**src/rtl/adder_sum_tx_if.sv**
```systemverilog
// Valid/ready handshake carrying 5-bit sum words into the serial transmitter.
interface adder_sum_tx_if;
  logic [4:0] sum;
  logic       sum_valid;
  logic       sum_ready;

  modport master (
    output sum,
    output sum_valid,
    input  sum_ready
  );

  modport slave (
    input  sum,
    input  sum_valid,
    output sum_ready
  );
endinterface

```
**src/rtl/adder_sum_tx.sv**
```systemverilog
// Serial transmitter for adder sums: 2-deep FIFO feeding a framed UART-style
// line (start, 5 data bits LSB-first, even parity, stop), CLKS_PER_BIT cycles/bit.
module adder_sum_tx #(
  parameter int unsigned CLKS_PER_BIT = 4
) (
  input  logic          clk,
  input  logic          reset,
  input  logic          ena,
  adder_sum_tx_if.slave sum_if,
  output logic          tx_data,
  output logic          tx_busy,
  output logic          tx_done
);

  typedef enum logic [2:0] {
    IDLE,
    START,
    DATA,
    PARITY,
    STOP
  } state_t;

  localparam logic [7:0] BAUD_LAST = 8'(CLKS_PER_BIT - 1);

  state_t     state, state_n;
  logic [7:0] baud, baud_n;
  logic [2:0] bit_idx, bit_n;
  logic [4:0] shift, shift_n;
  logic       parity, parity_n;

  logic [4:0] mem [2];
  logic       rd_ptr, wr_ptr;
  logic [1:0] count;
  logic [4:0] head;
  logic       push, pop;
  logic       bit_end;
  logic       line_n, done_n;

  assign sum_if.sum_ready = (count != 2'd2);
  assign push             = sum_if.sum_valid & sum_if.sum_ready & ena;
  assign head             = mem[rd_ptr];
  assign bit_end          = (baud == BAUD_LAST);

  // Two-entry in-order FIFO; push and pop in the same cycle keep the count.
  always_ff @(posedge clk or negedge reset) begin
    if (!reset) begin
      mem[0] <= '0;
      mem[1] <= '0;
      rd_ptr <= 1'b0;
      wr_ptr <= 1'b0;
      count  <= '0;
    end else if (ena) begin
      if (push) begin
        mem[wr_ptr] <= sum_if.sum;
        wr_ptr      <= ~wr_ptr;
      end
      if (pop) rd_ptr <= ~rd_ptr;
      case ({push, pop})
        2'b10:   count <= count + 2'd1;
        2'b01:   count <= count - 2'd1;
        default: count <= count;
      endcase
    end
  end

  // FSM, baud counter, bit index and shift register.
  always_ff @(posedge clk or negedge reset) begin
    if (!reset) begin
      state   <= IDLE;
      baud    <= '0;
      bit_idx <= '0;
      shift   <= '0;
      parity  <= 1'b0;
    end else begin
      state   <= state_n;
      baud    <= baud_n;
      bit_idx <= bit_n;
      shift   <= shift_n;
      parity  <= parity_n;
    end
  end

  // Next-state logic; everything holds while ena is low.
  always_comb begin
    state_n  = state;
    baud_n   = baud;
    bit_n    = bit_idx;
    shift_n  = shift;
    parity_n = parity;
    pop      = 1'b0;
    if (ena) begin
      case (state)
        IDLE: begin
          if (count != 2'd0) begin
            pop      = 1'b1;
            shift_n  = head;
            parity_n = ^head;
            baud_n   = '0;
            bit_n    = '0;
            state_n  = START;
          end
        end
        default: begin
          if (!bit_end) begin
            baud_n = baud + 8'd1;
          end else begin
            baud_n = '0;
            case (state)
              START: begin
                bit_n   = '0;
                state_n = DATA;
              end
              DATA: begin
                shift_n = shift >> 1;
                if (bit_idx == 3'd4) state_n = PARITY;
                else                 bit_n   = bit_idx + 3'd1;
              end
              PARITY: state_n = STOP;
              STOP: begin
                // Back-to-back frames: reload straight into START, no idle gap.
                if (count != 2'd0) begin
                  pop      = 1'b1;
                  shift_n  = head;
                  parity_n = ^head;
                  bit_n    = '0;
                  state_n  = START;
                end else begin
                  state_n  = IDLE;
                end
              end
              default: state_n = IDLE;
            endcase
          end
        end
      endcase
    end
  end

  // Line value and done flag for the coming cycle, derived from next state.
  always_comb begin
    case (state_n)
      START:   line_n = 1'b0;
      DATA:    line_n = shift_n[0];
      PARITY:  line_n = parity_n;
      default: line_n = 1'b1;
    endcase
    done_n = (state_n == STOP) && (baud_n == BAUD_LAST);
  end

  // Registered outputs so the serial line is glitch-free.
  always_ff @(posedge clk or negedge reset) begin
    if (!reset) begin
      tx_data <= 1'b1;
      tx_busy <= 1'b0;
      tx_done <= 1'b0;
    end else if (ena) begin
      tx_data <= line_n;
      tx_busy <= (state_n != IDLE);
      tx_done <= done_n;
    end
  end

endmodule

```
**src/flat_wrapper.sv**
```systemverilog
// flat-port wrapper written by rule: the top's interface ports become plain ports
module adder_sum_tx_flat 
#(
  parameter int unsigned CLKS_PER_BIT = 4
)
  (clk, reset, ena, tx_data, tx_busy, tx_done, sum_if_sum, sum_if_sum_valid, sum_if_sum_ready);
  adder_sum_tx_if sum_if_i ();
  input  logic clk;
  input  logic reset;
  input  logic ena;
  output logic tx_data;
  output logic tx_busy;
  output logic tx_done;
  input wire logic [$bits(sum_if_i.sum)-1:0] sum_if_sum;
  input wire logic [$bits(sum_if_i.sum_valid)-1:0] sum_if_sum_valid;
  output wire logic [$bits(sum_if_i.sum_ready)-1:0] sum_if_sum_ready;
  assign sum_if_i.sum = sum_if_sum;
  assign sum_if_i.sum_valid = sum_if_sum_valid;
  assign sum_if_sum_ready = sum_if_i.sum_ready;
  adder_sum_tx #(.CLKS_PER_BIT(CLKS_PER_BIT)) u_core (.clk(clk), .reset(reset), .ena(ena), .sum_if(sum_if_i), .tx_data(tx_data), .tx_busy(tx_busy), .tx_done(tx_done));
endmodule
```
**config.mk**
```make
export PLATFORM = ihp-sg13g2
export DESIGN_NAME = adder_sum_tx_flat
export DESIGN_NICKNAME = d
export VERILOG_FILES = /design/src/rtl/adder_sum_tx_if.sv /design/src/rtl/adder_sum_tx.sv /design/src/flat_wrapper.sv
export SDC_FILE = /design/constraint.sdc
export NUM_CORES = 1
export LEC_CHECK = 0
export BUFFER_PORTS_ARGS = -buffer_cell sg13g2_buf_1
export CAP_MARGIN = 20
export CORE_MARGIN = 22
export CORE_UTILIZATION = 53
export CTS_BUF_LIST = sg13g2_buf_4
export CTS_CLUSTER_SIZE = 7
export DETAILED_ROUTE_END_ITERATION = 10
export PLACE_DENSITY = 0.72
export SKIP_CTS_REPAIR_TIMING = 1
export SLEW_MARGIN = 20
export SYNTH_ARGS = -nofsm -noshare
export SYNTH_HDL_FRONTEND = slang
export SYNTH_SLANG_ARGS = --single-unit
```
**constraint.sdc**
```tcl
create_clock -name clk -period 2.2 [get_ports clk]
set_clock_uncertainty 0.15 [all_clocks]
set_input_delay 0.22 -clock clk [delete_from_list [all_inputs] [get_ports clk]]
set_output_delay 0.22 -clock clk [all_outputs]
set_load 0.02 [all_outputs]
```
==> results.md <==
| Group | Quantity | Value |
|:---|:---|:---|
| outcome | Run status | finished clean |
| yosys | Count of yosys warnings during synthesis | 1 |
| placement | Post-detailed-placement cell area | 4139 sq um |
| detailed routing | Antenna viol nets, final | 0 |
| setup path | Data required time of the worst path | 2.14 ns |
| placement | DP HPWL | 5.048 mm |
| yosys | Largest cells by area after synthesis | sg13g2_dfrbpq_1, sg13g2_mux2_1, sg13g2_o21ai_1, sg13g2_nand2_1, sg13g2_nor2_1 |
| yosys | Library cells used by synthesis | 33 |
| detailed routing | Via count | 1853 |
| power | Flop pwr share | 55.1% |
| worst hold path | Source of the worst hold timing path | sum_if_sum[1] |
| yosys | Share of the synthesized area in the top cell type | 44.36% |
| yosys | Post-synthesis instance area | 4086 sq um |
| clocking | Clock root buffer | sg13g2_buf_4 |
| clocking | TritonCTS clock tree | built |
| global routing | Leftover overflow at the end of global routing | 0 |
| yosys | Top flip-flop cell by instance count after synthesis | sg13g2_dfrbpq_1 |
| yosys | Seq/Total Area, Yosys | 44.36% |
| sta | Aggregate negative setup slack | 0 ns |
| floorplan | I/O Pins | 13 |
| sta | Max-Slew Margin vs Limit | 83.81% |
| setup path | Arrival time of the worst setup path | 1.62 ns |
| clocking | Register clock-pin slew on the reported worst setup and hold paths | 0.04 ns |
| power | Combinational power share | 32.7% |
| job | Number of max-cap violations | 0 |
| sta | Number of max-fanout violations in the final report | 0 |
| global routing | Initial antenna violation count | 0 |
| worst hold path | Number of instances on the worst hold path | 2 |
| detailed routing | Drt first pass iters | 5 |
| power | Clock group share of total power | 12.3% |
| sta | RSZ-0062 raised after global routing | false |
| setup path | Highest fanout seen on the critical path | 8 |
| clocking | Number of clock sinks | 37 |
| layout | Final net count | 293 |
| floorplan | Horiz. Die Dim | 131.8 um |
| floorplan | Site Rows | 23 |
| sta | Final hold violation count | 0 |
| global routing | Wire length of the first global-routing pass | 10.62 mm |
| yosys | Simple-gate area share of the yosys netlist | 24.87% |
| power | Switching power of the nets | 0.7135 mW |
| power | Worst IR drop on VDD | 3.917 mV |
| detailed routing | Average routed wire per standard cell | 22.95 um |
| floorplan | Core area | 7595 sq um |
| setup path | Length in cells of the worst reg-to-reg path | 7 |
| setup path | Destination of the worst register-to-register timing path | u_core.tx_data |
| worst hold path | Endpoint of the worst hold-timing path | u_core.mem[6] |
| power | Cell-internal power | 1.789 mW |
| floorplan | Vertical die dimension | 131.8 um |
| yosys | Proportion of synthesized area in mux cells | 8.882% |
| sta | Pin slew with the least headroom to its limit | 0.4060 ns |
| placement | Count of buffers inserted at the top-level ports | 12 |
| setup path | Startpoint kind of the worst setup timing path | flop |
| detailed routing | Number of DRC markers after the initial detailed-route iteration | 80 |
| setup path | FF-to-FF Start | u_core.baud[5] |
| yosys | Compound-gate portion of the synthesized area | 13.49% |
| worst hold path | Hold Path Class | in -> reg |
| sta | Post-Route Hold Slack | 0.04859 ns |
| detailed routing | Ratio of routed vias to standard cells | 6.502 |
| clocking | Clock buffer depth | 2 |
| power | Total power density per cell area | 584.0 nW/um^2 |
| layout | Most common cell after layout, fill and taps aside | sg13g2_dfrbpq_1 |
| detailed routing | Residual DRC count | 0 |
| placement | Routability congestion estimate | 0.4869 |
| global routing | All-Layer GR Usage | 5.398% |
| layout | Synthesis-to-finish area growth | 4.884% |
| floorplan | Initial Utilization | 53.80% |
| floorplan | Tap cells | 0 |
| setup path | Nature of the critical path endpoint | flop |
| sta | Share of the clock period used by the worst path after layout | 76.30% |
| floorplan | Die area | 17370 sq um |
| clocking | TritonCTS buffer count | 9 |
| global routing | Largest net degree at the start of global routing | 9 |
| setup path | Register-to-register setup slack | 0.52 ns |
| yosys | Fraction of synthesized cell area in xor and xnor cells | 2.487% |
| layout | Number of antenna repair diodes | 0 |
| yosys | Mean instance size in the synthesized netlist | 15.78 sq um |
| sta | Final Max Slew Viols | 0 |
| setup path | Class of the most critical setup path | reg -> reg |
| power | Static leakage | 224.0 nW |
| clocking | Clock Latency Late Sink | 0.22 ns |
| detailed routing | Final routed wirelength across all metal layers | 6.541 mm |
| yosys | Number of nets in the synthesized netlist | 268 |
| power | Fraction of power spent switching nets | 28.51% |
| layout | Ratio of cells with drive above 1 in the final layout | 5.965% |
| global routing | Number of global-route vias before repair | 1852 |
| clocking | Depth of the CTS H-tree | 3 |
| sta | Number of setup violations in the final report | 0 |
| yosys | Library cell occupying the most area in the post-synthesis netlist | sg13g2_dfrbpq_1 |
| layout | Final cell area excluding filler cells | 4286 sq um |
| layout | Filler cell count | 429 |
| yosys | Cell count after synthesis | 259 |
| yosys | Combinational family with the most area after synthesis | simple AND/OR/NAND/NOR gates |
| sta | Fin crit period | 1.679 ns |
| layout | Commonest cells after routing, fill and taps aside | sg13g2_dfrbpq_1, sg13g2_buf_1, sg13g2_nand2_1, sg13g2_o21ai_1, sg13g2_mux2_1 |
| yosys | Flops & latches, synth | 37 |
| sta | Achievable clock frequency | 0.5957 GHz |
-- final cells by class --
type                       count  area (sq um)  area share (%)
clock buffer                   9         130.6           3.048
clock inverter                 3         16.33          0.3810
inverter                      17         96.16           2.244
multi-input combinational    192          2032           47.42
sequential                    37          1813           42.29
timing repair buffer          27         197.8           4.615
-- critical path, stage by stage (launching register included) --
cell	delay [ns]
sg13g2_dfrbpq_1	0.23
sg13g2_or4_2	0.31
sg13g2_or3_2	0.23
sg13g2_buf_2	0.13
sg13g2_nor4_1	0.20
sg13g2_a221oi_1	0.10
sg13g2_nand4_1	0.08
sg13g2_nand4_1	0.11
-- worst max-delay path by stage --
stage | start | end | depth (start not counted)
floorplan | u_core.baud[5] | u_core.tx_data | 8
global placement | u_core.baud[5] | u_core.tx_data | 7
detailed placement | u_core.baud[5] | u_core.tx_data | 7
CTS | u_core.baud[5] | u_core.tx_data | 7
global route | u_core.baud[0] | u_core.tx_data | 7
finish | u_core.baud[5] | u_core.tx_data | 7
-- synthesized netlist by cell type, types with 7 or more instances --
| library cell | instances |
|---|---|
| sg13g2_mux2_1 | 20 |
| sg13g2_a21oi_1 | 12 |
| sg13g2_o21ai_1 | 20 |
| sg13g2_nor2b_1 | 9 |
| sg13g2_nand2_1 | 24 |
| sg13g2_a22oi_1 | 8 |
| sg13g2_nand2b_1 | 8 |
| sg13g2_nor2_1 | 19 |
| sg13g2_dfrbpq_1 | 37 |
| sg13g2_buf_1 | 7 |
| sg13g2_inv_1 | 15 |
| sg13g2_nand3_1 | 8 |
| sg13g2_nand4_1 | 8 |
| sg13g2_nor3_1 | 8 |
| sg13g2_a21o_1 | 8 |
-- power by group through the flow --
stage | Combinational, mW | Sequential (mW) | Clock, mW
after floorplan | 0.706 | 1.34 | 0
after global placement | 0.805 | 1.39 | 0
after detailed placement | 0.813 | 1.39 | 0
after CTS | 0.817 | 1.38 | 0.319
after global routing | 0.897 | 1.40 | 0.342
final | 0.817 | 1.38 | 0.307
-- routing by layer --
metal   wire length, um  global-route usage (%)
Metal5                0                       0
Metal4              238                 0.02691
Metal3             2966                   8.790
Metal2             3335                   13.32
-- sequential cells by signal, summed over array words and instances, names as in the netlist --
signal          flops
u_core.tx_busy      1
u_core.tx_done      1
u_core.count        2
u_core.state        3
u_core.tx_data      1
u_core.bit_idx      3
u_core.wr_ptr       1
u_core.mem         10
u_core.parity       1
u_core.rd_ptr       1
u_core.baud         8
u_core.shift        5
-- kinds of logic (layout without fill, tap and decap cells) --
group                  Yosys count  count (layout)
AND/OR/NAND/NOR                112             112
AO/OA/AOI/OAI                   53              53
flip-flops                      37              37
buffers and inverters           30              56
multiplexers                    20              20
XOR/XNOR                         7               7
-- per-stage QoR --
stage	utilization [%]	std cells	power (mW)	setup slack [ns]
6_report	56.43	285	2.503	0.5214
5_1_grt	56.43	285	2.642	0.3922
4_1_cts	56.43	285	2.518	0.5229
3_5_place_dp	54.49	273	2.205	0.5410
3_3_place_gp	54.49	273	2.193	0.5658
2_1_floorplan	-	259	2.051	0.7042
(Power assumes the default switching activity.)
